### src/rtl/rob_retire_if.sv
// Dispatch/completion/retire bundle for the reorder buffer.
// master: dispatch + FUs drive alloc/cmp; slave: the ROB drives status and retire.
interface rob_retire_if #(
  parameter int IDX_W      = 4,
  parameter int PREG_WIDTH = 6,
  parameter int AREG_WIDTH = 5,
  parameter int NUM_CMP    = 3
);
  logic                     alloc_valid;
  logic                     alloc_reg_write;
  logic [AREG_WIDTH-1:0]    alloc_arch_rd;
  logic [PREG_WIDTH-1:0]    alloc_rd_new;
  logic [PREG_WIDTH-1:0]    alloc_rd_old;
  logic                     alloc_ready;
  logic [IDX_W-1:0]         alloc_idx;
  logic [NUM_CMP-1:0]       cmp_valid;
  logic [NUM_CMP*IDX_W-1:0] cmp_idx;
  logic                     retire_valid;
  logic [IDX_W-1:0]         retire_idx;
  logic                     push_free_reg;
  logic [PREG_WIDTH-1:0]    freed_reg;
  logic [IDX_W:0]           count;
  logic                     full;
  logic                     empty;

  modport master (
    output alloc_valid, alloc_reg_write, alloc_arch_rd,
    output alloc_rd_new, alloc_rd_old, cmp_valid, cmp_idx,
    input  alloc_ready, alloc_idx, retire_valid, retire_idx,
    input  push_free_reg, freed_reg, count, full, empty
  );

  modport slave (
    input  alloc_valid, alloc_reg_write, alloc_arch_rd,
    input  alloc_rd_new, alloc_rd_old, cmp_valid, cmp_idx,
    output alloc_ready, alloc_idx, retire_valid, retire_idx,
    output push_free_reg, freed_reg, count, full, empty
  );
endinterface

### src/rtl/rob_retire.sv
// In-order ROB: allocates at tail, completes by index, retires one per cycle.
// Ports: clk, rst (async, active-high), rob (slave side of rob_retire_if).
module rob_retire #(
  parameter int DEPTH      = 16,
  parameter int IDX_W      = 4,
  parameter int PREG_WIDTH = 6,
  parameter int AREG_WIDTH = 5,
  parameter int NUM_CMP    = 3
) (
  input logic        clk,
  input logic        rst,
  rob_retire_if.slave rob
);

  typedef struct packed {
    logic                  valid;
    logic                  complete;
    logic                  reg_write;
    logic [AREG_WIDTH-1:0] arch_rd;
    logic [PREG_WIDTH-1:0] rd_new;
    logic [PREG_WIDTH-1:0] rd_old;
  } entry_t;

  entry_t                ent_q [DEPTH];
  logic [IDX_W-1:0]      head_q;
  logic [IDX_W-1:0]      tail_q;
  logic [IDX_W:0]        count_q;
  logic                  retire_valid_q;
  logic [IDX_W-1:0]      retire_idx_q;
  logic                  push_q;
  logic [PREG_WIDTH-1:0] freed_q;

  entry_t           head_ent;
  logic             full;
  logic             do_alloc;
  logic             do_retire;
  logic [IDX_W-1:0] cmp_slot [NUM_CMP];

  assign head_ent  = ent_q[head_q];
  assign full      = (count_q == (IDX_W+1)'(DEPTH));
  assign do_alloc  = rob.alloc_valid && !full;
  assign do_retire = head_ent.valid && head_ent.complete;

  always_comb begin
    for (int k = 0; k < NUM_CMP; k++) begin
      cmp_slot[k] = rob.cmp_idx[k*IDX_W +: IDX_W];
    end
  end

  assign rob.alloc_ready   = !full;
  assign rob.alloc_idx     = tail_q;
  assign rob.count         = count_q;
  assign rob.full          = full;
  assign rob.empty         = (count_q == '0);
  assign rob.retire_valid  = retire_valid_q;
  assign rob.retire_idx    = retire_idx_q;
  assign rob.push_free_reg = push_q;
  assign rob.freed_reg     = freed_q;

  always_ff @(posedge clk or posedge rst) begin
    if (rst) begin
      for (int i = 0; i < DEPTH; i++) begin
        ent_q[i] <= '0;
      end
      head_q         <= '0;
      tail_q         <= '0;
      count_q        <= '0;
      retire_valid_q <= 1'b0;
      retire_idx_q   <= '0;
      push_q         <= 1'b0;
      freed_q        <= '0;
    end else begin
      // Duplicate indices simply set the same bit twice.
      for (int k = 0; k < NUM_CMP; k++) begin
        if (rob.cmp_valid[k] && ent_q[cmp_slot[k]].valid) begin
          ent_q[cmp_slot[k]].complete <= 1'b1;
        end
      end

      if (do_retire) begin
        ent_q[head_q].valid <= 1'b0;
        head_q              <= head_q + 1'b1;
      end

      // Written last so a same-cycle completion on tail loses.
      if (do_alloc) begin
        ent_q[tail_q].valid     <= 1'b1;
        ent_q[tail_q].complete  <= 1'b0;
        ent_q[tail_q].reg_write <= rob.alloc_reg_write;
        ent_q[tail_q].arch_rd   <= rob.alloc_arch_rd;
        ent_q[tail_q].rd_new    <= rob.alloc_rd_new;
        ent_q[tail_q].rd_old    <= rob.alloc_rd_old;
        tail_q                  <= tail_q + 1'b1;
      end

      case ({do_alloc, do_retire})
        2'b10:   count_q <= count_q + 1'b1;
        2'b01:   count_q <= count_q - 1'b1;
        default: count_q <= count_q;
      endcase

      retire_valid_q <= do_retire;
      push_q         <= do_retire && head_ent.reg_write;
      if (do_retire) begin
        retire_idx_q <= head_q;
      end
      // x0 is never remapped, so the tag rename popped for it goes back.
      if (do_retire && head_ent.reg_write) begin
        freed_q <= (head_ent.arch_rd == '0) ? head_ent.rd_new
                                            : head_ent.rd_old;
      end
    end
  end

endmodule

### src/flat_wrapper.sv
// flat-port wrapper written by rule: the top's interface ports become plain ports
module rob_retire_flat 
#(
  parameter int DEPTH      = 16,
  parameter int IDX_W      = 4,
  parameter int PREG_WIDTH = 6,
  parameter int AREG_WIDTH = 5,
  parameter int NUM_CMP    = 3
)
  (clk, rst, rob_alloc_valid, rob_alloc_reg_write, rob_alloc_arch_rd, rob_alloc_rd_new, rob_alloc_rd_old, rob_cmp_valid, rob_cmp_idx, rob_alloc_ready, rob_alloc_idx, rob_retire_valid, rob_retire_idx, rob_push_free_reg, rob_freed_reg, rob_count, rob_full, rob_empty);
  rob_retire_if #(.IDX_W(IDX_W), .PREG_WIDTH(PREG_WIDTH), .AREG_WIDTH(AREG_WIDTH), .NUM_CMP(NUM_CMP)) rob_i ();
  input logic clk;
  input logic rst;
  input wire logic [$bits(rob_i.alloc_valid)-1:0] rob_alloc_valid;
  input wire logic [$bits(rob_i.alloc_reg_write)-1:0] rob_alloc_reg_write;
  input wire logic [$bits(rob_i.alloc_arch_rd)-1:0] rob_alloc_arch_rd;
  input wire logic [$bits(rob_i.alloc_rd_new)-1:0] rob_alloc_rd_new;
  input wire logic [$bits(rob_i.alloc_rd_old)-1:0] rob_alloc_rd_old;
  input wire logic [$bits(rob_i.cmp_valid)-1:0] rob_cmp_valid;
  input wire logic [$bits(rob_i.cmp_idx)-1:0] rob_cmp_idx;
  output wire logic [$bits(rob_i.alloc_ready)-1:0] rob_alloc_ready;
  output wire logic [$bits(rob_i.alloc_idx)-1:0] rob_alloc_idx;
  output wire logic [$bits(rob_i.retire_valid)-1:0] rob_retire_valid;
  output wire logic [$bits(rob_i.retire_idx)-1:0] rob_retire_idx;
  output wire logic [$bits(rob_i.push_free_reg)-1:0] rob_push_free_reg;
  output wire logic [$bits(rob_i.freed_reg)-1:0] rob_freed_reg;
  output wire logic [$bits(rob_i.count)-1:0] rob_count;
  output wire logic [$bits(rob_i.full)-1:0] rob_full;
  output wire logic [$bits(rob_i.empty)-1:0] rob_empty;
  assign rob_i.alloc_valid = rob_alloc_valid;
  assign rob_i.alloc_reg_write = rob_alloc_reg_write;
  assign rob_i.alloc_arch_rd = rob_alloc_arch_rd;
  assign rob_i.alloc_rd_new = rob_alloc_rd_new;
  assign rob_i.alloc_rd_old = rob_alloc_rd_old;
  assign rob_i.cmp_valid = rob_cmp_valid;
  assign rob_i.cmp_idx = rob_cmp_idx;
  assign rob_alloc_ready = rob_i.alloc_ready;
  assign rob_alloc_idx = rob_i.alloc_idx;
  assign rob_retire_valid = rob_i.retire_valid;
  assign rob_retire_idx = rob_i.retire_idx;
  assign rob_push_free_reg = rob_i.push_free_reg;
  assign rob_freed_reg = rob_i.freed_reg;
  assign rob_count = rob_i.count;
  assign rob_full = rob_i.full;
  assign rob_empty = rob_i.empty;
  rob_retire #(.DEPTH(DEPTH), .IDX_W(IDX_W), .PREG_WIDTH(PREG_WIDTH), .AREG_WIDTH(AREG_WIDTH), .NUM_CMP(NUM_CMP)) u_core (.clk(clk), .rst(rst), .rob(rob_i));
endmodule
### config.mk
export PLATFORM = asap7
export DESIGN_NAME = rob_retire_flat
export DESIGN_NICKNAME = d
export VERILOG_FILES = /design/src/rtl/rob_retire_if.sv /design/src/rtl/rob_retire.sv /design/src/flat_wrapper.sv
export SDC_FILE = /design/constraint.sdc
export NUM_CORES = 1
export LEC_CHECK = 0
export CORE_ASPECT_RATIO = 1.4
export CORE_MARGIN = 0.5
export CORE_UTILIZATION = 40
export CORNER = BC
export DETAILED_ROUTE_END_ITERATION = 6
export DONT_BUFFER_PORTS = 1
export PLACE_DENSITY_LB_ADDON = 0.3
export SLEW_MARGIN = 20
export SYNTH_ARGS = -nofsm -noshare
export SYNTH_HDL_FRONTEND = slang
export SYNTH_SLANG_ARGS = --single-unit
### constraint.sdc
# times in ps, capacitances in fF
create_clock -name clk -period 690 [get_ports clk]
set_input_delay 103.5 -clock clk [delete_from_list [all_inputs] [get_ports clk]]
set_output_delay 103.5 -clock clk [all_outputs]
set_load 2 [all_outputs]
==> impl_results.md, run 1 <==
* Status: finished clean
* Power Density at about 14,000 mW/mm²
* TritonCTS Buffers at 18
* Largest register FFs at 320
* DR vias/cell at 7.82
* Drt drc at 0
* Starting density of the core at between 40% and 50%
* Clock sink count at roughly 350
* CORE AREA at 655 µm²
* Post-Syn Instances at about 1.9k
* Placed Area at roughly 280 µm²
* IO buf count at 0
* Mapped cell area at 264 µm²
* Slew HR at a little under a fifth
* Slew Limit Fails at 0
* Via Count at between 15k and 20k
* M3 Resource Use GR at between 20% and 30%
* Crit Path Category: reg2reg
* Later-pin clock latency in the skew report at slightly above 70 ps
* GR Util M2 at between 20 and 25%
* Maximum vdd drop at around 6.2 mV
* Design area at about 280 µm²
* H-tree levels at 1
* Gr busiest metal: M2
* First-pass iteration count of the detailed router at 4
* CTS resizes at 0
* Async SR Flop Fraction at between 90% and 100%
* Endpoints failing hold at 0
* Share of layout cells above drive strength 1 at between 15 and 20%
* Fin crit share at about two thirds
* Max-cap violations at 0
* Hpwl dp at approximately 4.0 mm
* Unrepaired setup endpoints after global routing: false
* Clock skew at 8.53 ps
* Num rows at roughly 110
* CTS tree: done
* Worst-path fanout max at 30
* Die width at approximately 23 µm
* Worst setup EP type: flip-flop
* Reg clk slew, reported paths at approximately 15 ps
* Main synth FF type: DFFASRHQNx1
* First-pass GRT wire length at roughly 9 mm
* Critical Path AT at approximately 510 ps
* Startpoint Class: flip-flop
* Global placement routability congestion at around 0.56
* Nets@finish at between 2k and 2.5k
* CP Data Required Time at between 700 and 800 ps
* CTS Buffer Depth at 3
* Antenna Diode Count at 0
* Hold crit path type: in2async
* Seq cells post-synth at 345
* Sequential fraction of the synthesis area at between 40 and 50%
* Total grt overflow at 0
* CTS Hold Buffers Added at 0
* Full die area at about 700 µm²
* Layout Area Growth over Synthesis at 7.36%
* Post-route ant nets at 0
* YS warnings at 1
* Initial drt markers at ~500
* Avg Inst Size Synth at around 0.14 µm²
* Setup violators final at 0
* Largest net degree at the start of global routing at approximately 140
* Slew @ Worst Pin at 259 ps
* Post-CTS setup-driven buffer insertion count at 0
* Chip Height at around 31 µm
* Reg-to-reg slack, setup at approximately 240 ps
* CTS root buffer: BUFx8
* Vias in the first global route at about 16k
* GR Util M4 at 2.20%
* Fin crit period at ~450 ps
* Wire per inst at about 2.7 µm
* Total global-route track usage at about a tenth
* Hold Slack at 22.1 ps
* Leak Pwr at about 130 nW
* Total wire length at ~6.2 mm
* Post-Route Setup TNS at 0 ps
* F_max at 2.24 GHz
* Distinct cells, synth at 37
* Top-Level Pins at 60
-- cell usage in the layout (no fill, tap or decap), types with 11 or more instances in the layout --
cell type / netlist / final
OA211x2: 129 / 129
OAI21x1: 17 / 17
AND5x1: 12 / 12
OR3x1: 18 / 18
BUFx3: 19 / 11
NAND2x1: 169 / 169
AND4x1: 41 / 41
INVx1: 186 / 185
BUFx16f: 0 / 18
AND2x2: 110 / 110
AND3x1: 64 / 64
OA33x2: 26 / 26
DFFASRHQNx1: 345 / 345
OR4x1: 25 / 25
AO21x1: 298 / 298
TIEHIx1: 1 / 345
OA21x2: 32 / 32
NOR2x1: 186 / 186
-- worst max-delay path, cell delays in order, from the launching register on --
cell and delay (ps):
DFFASRHQNx1 60, AND4x1 26, NAND2x1 19, AND2x2 30, AND3x1 89, AND3x1 89
INVx1 75, AO21x1 29
-- Yosys cell counts, drive strengths merged (7+ instances only) --
cell | count | area, µm²
AND2 | 112 | 9.91
AND3 | 64 | 5.60
AND4 | 41 | 4.18
AND5 | 12 | 1.40
AO21 | 298 | 26.1
AO221 | 7 | 1.02
BUF | 146 | 11.6
DFFASRHQN | 345 | 131
INV | 188 | 8.25
NAND2 | 169 | 14.8
NOR2 | 186 | 16.3
OA21 | 32 | 3.27
OA211 | 129 | 15.0
OA33 | 26 | 3.79
OAI21 | 17 | 1.98
OR3 | 18 | 1.57
OR4 | 25 | 2.55
XNOR2 | 9 | 1.46
-- cell families after synthesis --
| group | Yosys count | share of synthesized area, % |
|---|---|---|
| simple gates | 645 | 22.2 |
| compound gates | 520 | 20.0 |
| flops | 345 | 49.6 |
| buf+inv | 334 | 7.53 |
| xor+xnor | 9 | 0.553 |
| fa+ha+maj | 1 | 0.0774 |
| other cells | 1 | 0.0166 |
-- per-layer routing --
layer	wire length, µm	vias to the layer above
M7	0	-
M6	0	0
M5	97	0
M4	678	84
M3	3250	1208
M2	2210	10500
M1	-	6386
-- final cells by class --
type	instances	area, µm²
Inverter	188	8.33
Tap cell	224	6.53
Sequential cell	345	131
Fill cell	3213	372
Clock inverter	5	0.394
Multi-Input combinational cell	1175	113
Tie cell	345	15.1
Timing Repair Buffer	16	2.04
Clock buffer	26	6.90
-- where the power goes --
group	leakage, nW	internal, W	total, W	switching (W)
registers	40.4	0.00131	0.00159	0.000281
logic	83.4	0.000912	0.00183	0.000914
clock network	7.06	0.000283	0.000546	0.000263
-- path summary, 6_finish.rpt --
path,from,to,cells past startpoint
min,rst,u_core.rob.count[4],1
min in group clk,rob_alloc_rd_old[4],u_core.ent_q[204],1
max reg2reg,u_core.rob.count[2],u_core.ent_q[270],7
max,u_core.rob.count[2],u_core.ent_q[270],7
max in group asynchronous,rst,u_core.ent_q[182],3
min reg2reg,u_core.ent_q[39],u_core.ent_q[39],1
-- metrics by stage --
stage | setup WS [ps] | std cells | power (W) | utilization, %
after floorplan | 260 | 2199 | 0.00327 | -
after global routing | 232 | 2324 | 0.00408 | 43.2
after global placement | 265 | 2291 | 0.00339 | 42.0
after CTS | 249 | 2322 | 0.00395 | 43.1
final | 243 | 2324 | 0.00396 | 43.2
after detailed placement | 258 | 2291 | 0.00341 | 42.0
Note: power is estimated with default switching activity, not from simulation.
==> run 2, diff against run 1 <==
--- a/config.mk
+++ b/config.mk
@@ -5,6 +5,7 @@
 export SDC_FILE = /design/constraint.sdc
 export NUM_CORES = 1
 export LEC_CHECK = 0
+export ABC_AREA = 1
 export CORE_ASPECT_RATIO = 1.4
 export CORE_MARGIN = 0.5
 export CORE_UTILIZATION = 40
==> constraint.sdc (replaced) <==
# times in ps, capacitances in fF
create_clock -name clk -period 380 [get_ports clk]
set_input_delay 57 -clock clk [delete_from_list [all_inputs] [get_ports clk]]
set_output_delay 57 -clock clk [all_outputs]
set_load 2 [all_outputs]
==> impl_results.md, run 2 <==
* WHS Path Cells at 2
* Full die area at 736 µm² (was 712 µm²)
* Inst Count DP at 2,425 (was 2,291)
* Share of layout cells above drive strength 1 at 9.20% (was 17.4%)
* CTS root buffer: BUFx8 (unchanged)
* Fin crit period at 333 ps (was 447 ps)
* Avg Inst Size Synth at 0.141 µm² (was 0.142 µm²)
* Die width at 23.1 µm (was 22.7 µm)
* Reg2Reg Depth at 15 (was 7)
* Initial drt markers at 541 (was 514)
* Worst-path fanout max at 33 (was 30)
* Unrepaired setup endpoints after global routing: false (unchanged)
* Slew HR at 39.8% (was 18.9%)
* WHS Endpoint: u_core.ent_q[130]
* Crit-path max cell delay at 44 ps (was 89 ps)
* Endpoints failing hold at 0 (unchanged)
* Flop pwr share at 38.0% (was 40.1%)
* Clock skew at 8.55 ps (was 8.53 ps)
* Psw at 0.00303 W (was 0.00146 W)
* Int Pwr at 0.00434 W (was 0.00250 W)
* H-tree levels at 1 (unchanged)
* Setup violators final at 0 (unchanged)
* Total grt overflow at 0 (unchanged)
* Layout fillers at 3,344 (was 3,213)
* Power Density at 24,600 mW/mm² (was 14,000 mW/mm²)
* Final WS setup at 46.6 ps (was 243 ps)
* Num rows at 114 (was 112)
* Critical Path AT at 386 ps (was 508 ps)
* Hold crit path type: in2reg (was in2async)
* Slew @ Worst Pin at 193 ps (was 259 ps)
* Reg-to-reg slack, setup at 47 ps (was 243 ps)
* Hpwl dp at 4.63 mm (was 3.95 mm)
* Distinct cells, synth at 37 (unchanged)
* Top-Level Pins at 60 (unchanged)
* CP max stage cell: FAx1 (was AND3x1)
* Largest register FFs at 320 (unchanged)
* R2r startpoint: u_core.head_q[0] (was u_core.rob.count[2])
* CP Data Required Time at 432 ps (was 750 ps)
* Sequential fraction of the synthesis area at 47.9% (was 49.6%)
* F_max at 3.00 GHz (was 2.24 GHz)
* Mapped cell area at 273 µm² (was 264 µm²)
* Total wire length at 7.20 mm (was 6.24 mm)
* Most frequent cells in the layout: 345 x DFFASRHQNx1, 345 x TIEHIx1, 315 x AO21x1 (was 345 x DFFASRHQNx1, 345 x TIEHIx1, 298 x AO21x1)
* Post-synth top cells: 345 x DFFASRHQNx1, 315 x AO21x1, 254 x INVx1 (was 345 x DFFASRHQNx1, 298 x AO21x1, 186 x INVx1, 186 x NOR2x1, 169 x NAND2x1)
* Chip Height at 31.9 µm (was 31.4 µm)
* Later-pin clock latency in the skew report at 71 ps (about the same)
* Starting density of the core at 40.2% (was 40.3%)
* CTS Buffer Depth at 3 (unchanged)
* Setup WS pre-CTS at 59.9 ps (was 258 ps)
* Leak Pwr at 132 nW (was 131 nW)
* TritonCTS Buffers at 18 (unchanged)
* Largest net degree at the start of global routing at 110 (was 139)
* Clock sink count at 345 (unchanged)
* Main synth FF type: DFFASRHQNx1 (unchanged)
* DR vias/cell at 7.81 (was 7.82)
* Tot Pwr at 0.00736 W (was 0.00396 W)
* Post-Layout Cell Count at 2,499 (was 2,324)
* First-pass GRT wire length at 10.5 mm (was 9.28 mm)
* Layout Area Growth over Synthesis at 9.58% (was 7.36%)
* Worst setup EP type: flip-flop (unchanged)
* Yosys top cell area share at 47.9% (was 49.6%)
* Max-cap violations at 0 (unchanged)
* Post-Syn Instances at 1,942 (was 1,855)
* Crit Path Category: reg2reg (unchanged)
* Async SR Flop Fraction at 100% (unchanged)
* Reg-to-reg endpoint: u_core.rob.count[2] (was u_core.ent_q[270])
* Hold Slack at 5.20 ps (was 22.1 ps)
* Antenna Diode Count at 0 (unchanged)
* Global placement routability congestion at 0.590 (was 0.560)
* Maximum vdd drop at 14.3 mV (was 6.16 mV)
* CORE AREA at 678 µm² (was 655 µm²)
* Reg clk slew, reported paths at 15 ps (about the same)
* Status: finished clean (unchanged)
* Synth area leaders: DFFASRHQNx1 48%, AO21x1 10%, NOR2x1 7.2% (was DFFASRHQNx1 50%, AO21x1 9.9%, NOR2x1 6.2%)
* CTS tree: done (unchanged)
* Combinational share of power at 48.2% (was 46.1%)
* CTS resizes at 0 (unchanged)
* Fin crit share at 87.7% (was 64.8%)
* Critical-path cell list: BUFx6f -> INVx8 -> NOR2x1 -> OAI21x1 -> AOI21x1 -> NOR2x1 -> NAND2x2 -> NAND2x2 -> NOR2x2 -> FAx1 -> XOR2x2 -> INVx1 -> NAND2x1 -> OAI21x1 -> OA21x2 (was AND4x1 -> NAND2x1 -> AND2x2 -> AND3x1 -> AND3x1 -> INVx1 -> AO21x1)
* Nets@finish at 2,296 (was 2,126)
* Synth area leader: DFFASRHQNx1 (unchanged)
* Wire per inst at 2.88 µm (was 2.69 µm)
* Vias in the first global route at 17.1k (was 15.9k)
* Slew Limit Fails at 0 (unchanged)
* Drt drc at 0 (unchanged)
* YS warnings at 1 (unchanged)
* IO buf count at 0 (unchanged)
* Post-Route Setup TNS at 0 ps (unchanged)
* Seq cells post-synth at 345 (unchanged)
* Switch share at 41.1% (was 36.8%)
* Via Count at 19.5k (was 18.2k)
* Clock power frac at 13.8% (about the same)
* Total global-route track usage at 11.6% (was 10.3%)
* Post-route ant nets at 0 (unchanged)
* Top-count cell post-synth: DFFASRHQNx1 (unchanged)
* Multi-input gate area at 120 µm² (was 113 µm²)
* Hold path startpoint: rob_alloc_rd_new[4]
* First-pass iteration count of the detailed router at 5 (was 4)
* Register Area at 131 µm² (unchanged)
* Startpoint Class: flip-flop (unchanged)
run 2: metrics by stage:
stage          util, %  instance area [µm²]
2_1_floorplan        -                  288
3_3_place_gp      42.4                  288
3_5_place_dp      42.4                  288
4_1_cts           44.0                  298
5_1_grt           44.1                  299
6_report          44.1                  299
run 2: layout make-up:
cell class / instances / area share (%)
inverters: 262 / 3.96
clock buffers: 24 / 2.26
clock inverters: 8 / 0.307
multi-input cells: 1205 / 40.0
repair buffers: 82 / 2.46
well taps: 228 / 2.22
tie cells: 345 / 5.05
flip-flops and latches: 345 / 43.7
run 2: worst max-delay path: cells and delay by family (launching register included):
family                   cells  cell delay [ps]
AO/OA/AOI/OAI                4               48
XOR/XNOR                     1               29
adder cells (fa/ha/maj)      1               44
buffers and inverters        3               62
flip-flops                   1               44
AND/OR/NAND/NOR              6               74
run 2: worst max path at each step:
stage	start	endpoint	slack, ps	cells after the start
after detailed placement	u_core.head_q[0]	u_core.rob.count[2]	60	15
after global routing	u_core.head_q[0]	u_core.rob.count[2]	37	15
after CTS	u_core.head_q[0]	u_core.rob.count[2]	52	15
after floorplan	u_core.head_q[3]	u_core.rob.count[2]	74	12
final	u_core.head_q[0]	u_core.rob.count[2]	47	15
after global placement	u_core.head_q[0]	u_core.rob.count[2]	62	14
run 2: logic make-up after synthesis:
kind of cell | Yosys count | synth area share, %
adder cells (fa/ha/maj) | 1 | 0.0748
AND/OR/NAND/NOR | 555 | 18.5
AO/OA/AOI/OAI | 639 | 24.6
XOR/XNOR | 10 | 0.593
flip-flops | 345 | 47.9
other | 1 | 0.0160
buffers and inverters | 391 | 8.24
run 2: power groups by stage:
| stage | combinational, W | clock [W] | sequential [W] |
|---|---|---|---|
| finish | 0.00355 | 0.00101 | 0.00280 |
| global route | 0.00369 | 0.00106 | 0.00283 |
| CTS | 0.00352 | 0.00102 | 0.00280 |
| detailed placement | 0.00347 | 0 | 0.00283 |
| global placement | 0.00344 | 0 | 0.00283 |
| floorplan | 0.00315 | 0 | 0.00278 |
run 2: repair_timing:
item                       in CTS  in global routing
hold endpoints to repair      270                 13
hold buffers                   38                  2
setup endpoints to repair       0                  0
setup buffers                   0                  0
run 2: layer usage:
metal	global-route usage (%)	wire length, µm	vias up
M1	-	-	6750
M2	25.8	2410	11400
M3	26.8	3930	1274
M4	1.51	675	114
M5	2.20	185	0
M6	0	0	0
M7	0	0	-
==> run 3, diff against run 2 <==
--- a/config.mk
+++ b/config.mk
@@ -12,6 +12,7 @@
 export CORNER = BC
 export DETAILED_ROUTE_END_ITERATION = 6
 export DONT_BUFFER_PORTS = 1
+export GPL_ROUTABILITY_DRIVEN = 1
 export PLACE_DENSITY_LB_ADDON = 0.3
 export SLEW_MARGIN = 20
 export SYNTH_ARGS = -nofsm -noshare
==> constraint.sdc (replaced) <==
# times in ps, capacitances in fF
create_clock -name clk -period 350 [get_ports clk]
set_input_delay 52.5 -clock clk [delete_from_list [all_inputs] [get_ports clk]]
set_output_delay 52.5 -clock clk [all_outputs]
set_load 2 [all_outputs]
==> impl_results.md, run 3 (synthesis gave the netlist of run 2 again) <==
* Hpwl dp at 4.77 mm (was 4.63 mm)
* Slew Limit Fails at 0 (unchanged)
* Chip Height at 31.9 µm (unchanged)
* Power Density at 26,800 mW/mm² (was 24,600 mW/mm²)
* Combinational share of power at 48.3% (was 48.2%)
* Worst setup EP type: flip-flop (unchanged)
* Max-cap violations at 0 (unchanged)
* CTS root buffer: BUFx8 (unchanged)
* CORE AREA at 678 µm² (unchanged)
* Leak Pwr at 132 nW (about the same)
* Startpoint Class: flip-flop (unchanged)
* Antenna Diode Count at 0 (unchanged)
* IO buf count at 0 (unchanged)
* First-pass iteration count of the detailed router at 4 (was 5)
* Unrepaired setup endpoints after global routing: false (unchanged)
* Starting density of the core at 40.2% (unchanged)
* Flop pwr share at 38.0% (about the same)
* Status: finished clean (unchanged)
* CP max stage cell: DFFASRHQNx1 (was FAx1)
* Global placement routability congestion at 0.603 (was 0.590)
* Post-route ant nets at 0 (unchanged)
* Crit-path max cell delay at 60 ps (was 44 ps)
* H-tree levels at 1 (unchanged)
* Most frequent cells in the layout: 345 x DFFASRHQNx1, 345 x TIEHIx1, 315 x AO21x1 (unchanged)
* Total grt overflow at 0 (unchanged)
* Total global-route track usage at 11.4% (was 11.6%)
* CP Data Required Time at 401 ps (was 432 ps)
* Slew HR at 7.12% (was 39.8%)
* Fin crit period at 338 ps (was 333 ps)
* Maximum vdd drop at 14.8 mV (was 14.3 mV)
* Nets@finish at 2,286 (was 2,296)
* Full die area at 736 µm² (unchanged)
* Largest net degree at the start of global routing at 109 (was 110)
* Post-Route Setup TNS at 0 ps (unchanged)
* DR vias/cell at 7.72 (was 7.81)
* CTS tree: done (unchanged)
* Slew @ Worst Pin at 297 ps (was 193 ps)
* Drt drc at 0 (unchanged)
* Endpoints failing hold at 0 (unchanged)
* Clock skew at 9.34 ps (was 8.55 ps)
* Largest register FFs at 320 (unchanged)
* Psw at 0.00328 W (was 0.00303 W)
* Setup violators final at 0 (unchanged)
* Worst-path fanout max at 17 (was 33)
* Utilization after layout at 44.0% (was 44.1%)
* Later-pin clock latency in the skew report at 69 ps (was 71 ps)
* Int Pwr at 0.00471 W (was 0.00434 W)
* Reg clk slew, reported paths at 16 ps (was 15 ps)
* CTS Buffer Depth at 3 (unchanged)
* Wire per inst at 2.84 µm (was 2.88 µm)
* CTS resizes at 0 (unchanged)
* First-pass GRT wire length at 10.4 mm (was 10.5 mm)
* Critical Path AT at 389 ps (was 386 ps)
* Clock sink count at 345 (unchanged)
* Critical-path cell list: BUFx6f -> INVx8 -> NOR2x1 -> OAI21x1 -> AOI21x1 -> NOR2x1 -> NAND2x1 -> NAND2x2 -> NOR2x2 -> FAx1 -> XOR2x2 -> INVx1 -> NAND2x1 -> OAI21x1 -> OA21x2 (was BUFx6f -> INVx8 -> NOR2x1 -> OAI21x1 -> AOI21x1 -> NOR2x1 -> NAND2x2 -> NAND2x2 -> NOR2x2 -> FAx1 -> XOR2x2 -> INVx1 -> NAND2x1 -> OAI21x1 -> OA21x2)
* Delay-heaviest family, CP: simple AND/OR/NAND/NOR gates (unchanged)
* Clock power frac at 13.6% (was 13.8%)
* Initial drt markers at 426 (was 541)
* Switch share at 41.1% (about the same)
* Die width at 23.1 µm (unchanged)
* Fin crit share at 96.7% (was 87.7%)
* Hold crit path type: in2reg (unchanged)
* TritonCTS Buffers at 18 (unchanged)
* Top-Level Pins at 60 (unchanged)
* Via Count at 19.2k (was 19.5k)
* Crit path buf inv count at 3 (unchanged)
* Layout fillers at 3,390 (was 3,344)
* F_max at 2.96 GHz (was 3.00 GHz)
* Crit Path Category: reg2reg (unchanged)
* Share of layout cells above drive strength 1 at 8.76% (was 9.20%)
* Num rows at 114 (unchanged)
* Vias in the first global route at 17.0k (was 17.1k)
* Layout Area Growth over Synthesis at 9.43% (was 9.58%)
* Total wire length at 7.07 mm (was 7.20 mm)
## run 3: cell types whose count changed in the layout (fill, tap and decap cells not counted), moves of 3 or more
| cell | change |
|---|---|
| BUFx2 | -7 |
| BUFx6f | +7 |
| BUFx3 | -5 |
| BUFx8 | +3 |
| INVx3 | -3 |
## run 3: per-stage QoR
step                hold slack (ps)  area, µm²  setup WS [ps]  total power, W  cells
CTS                            1.63        299           16.4         0.00798   2488
global placement               44.6        288           28.0         0.00683   2427
detailed placement             45.2        289           22.0         0.00687   2428
finish                         5.97        299           11.6         0.00800   2488
floorplan                      40.6        288           43.7         0.00644   2286
global route                   2.19        299           1.01         0.00823   2488
## run 3: area by class of cell
type / count / area, µm² / area share (%)
multi-input cells: 1205 / 120 / 40.1
inverters: 262 / 11.8 / 3.96
clock inverters: 2 / 0.700 / 0.234
flip-flops and latches: 345 / 131 / 43.8
clock buffers: 29 / 7.12 / 2.38
repair buffers: 72 / 6.81 / 2.28
tie cells: 345 / 15.1 / 5.05
well taps: 228 / 6.65 / 2.23
## run 3: power groups by stage
| stage | combinational [W] | clock [W] | sequential (W) |
|---|---|---|---|
| 6_report | 0.00387 | 0.00109 | 0.00304 |
| 5_1_grt | 0.00401 | 0.00114 | 0.00308 |
| 4_1_cts | 0.00384 | 0.00110 | 0.00304 |
| 3_5_place_dp | 0.00379 | 0 | 0.00308 |
| 3_3_place_gp | 0.00375 | 0 | 0.00307 |
| 2_1_floorplan | 0.00342 | 0 | 0.00301 |
## run 3: path summary, 6_finish.rpt
| check | startpoint | to | slack, ps | depth (start not counted) |
|---|---|---|---|---|
| worst max-delay path | u_core.head_q[0] | u_core.rob.count[2] | 12 | 15 |
| worst min-delay path | rob_cmp_idx[10] | u_core.ent_q[78] | 6 | 3 |
| worst max register to register | u_core.head_q[0] | u_core.rob.count[2] | 12 | 15 |
| worst min register to register | u_core.ent_q[239] | u_core.ent_q[239] | 46 | 1 |
| max in group asynchronous | rst | u_core.ent_q[244] | 159 | 5 |
| min in group asynchronous | rst | u_core.ent_q[213] | 9 | 3 |
## run 3: timing repair
action,4_1_cts,5_1_grt
hold buffers,29,0
setup buffers,0,0
endpoints found under the hold margin,335,0
## run 3: routing by layer
layer  routed length [µm]  part of all wire [%]  global-route usage [%]  vias to the layer above
M1                      -                     -                       -                     6728
M4                    644                   9.1                    1.24                       99
M3                   3900                    55                    26.6                     1243
M6                      0                     0                       0                        0
M5                    175                   2.5                    2.06                        0
M2                   2350                    33                    25.0                    11100
M7                      0                     0                       0                        -
## run 3: worst min-delay path: cells and delay by family
family / cells / cell delay, ps
AND/OR/NAND/NOR: 1 / 16
buffers and inverters: 1 / 12
AO/OA/AOI/OAI: 1 / 7
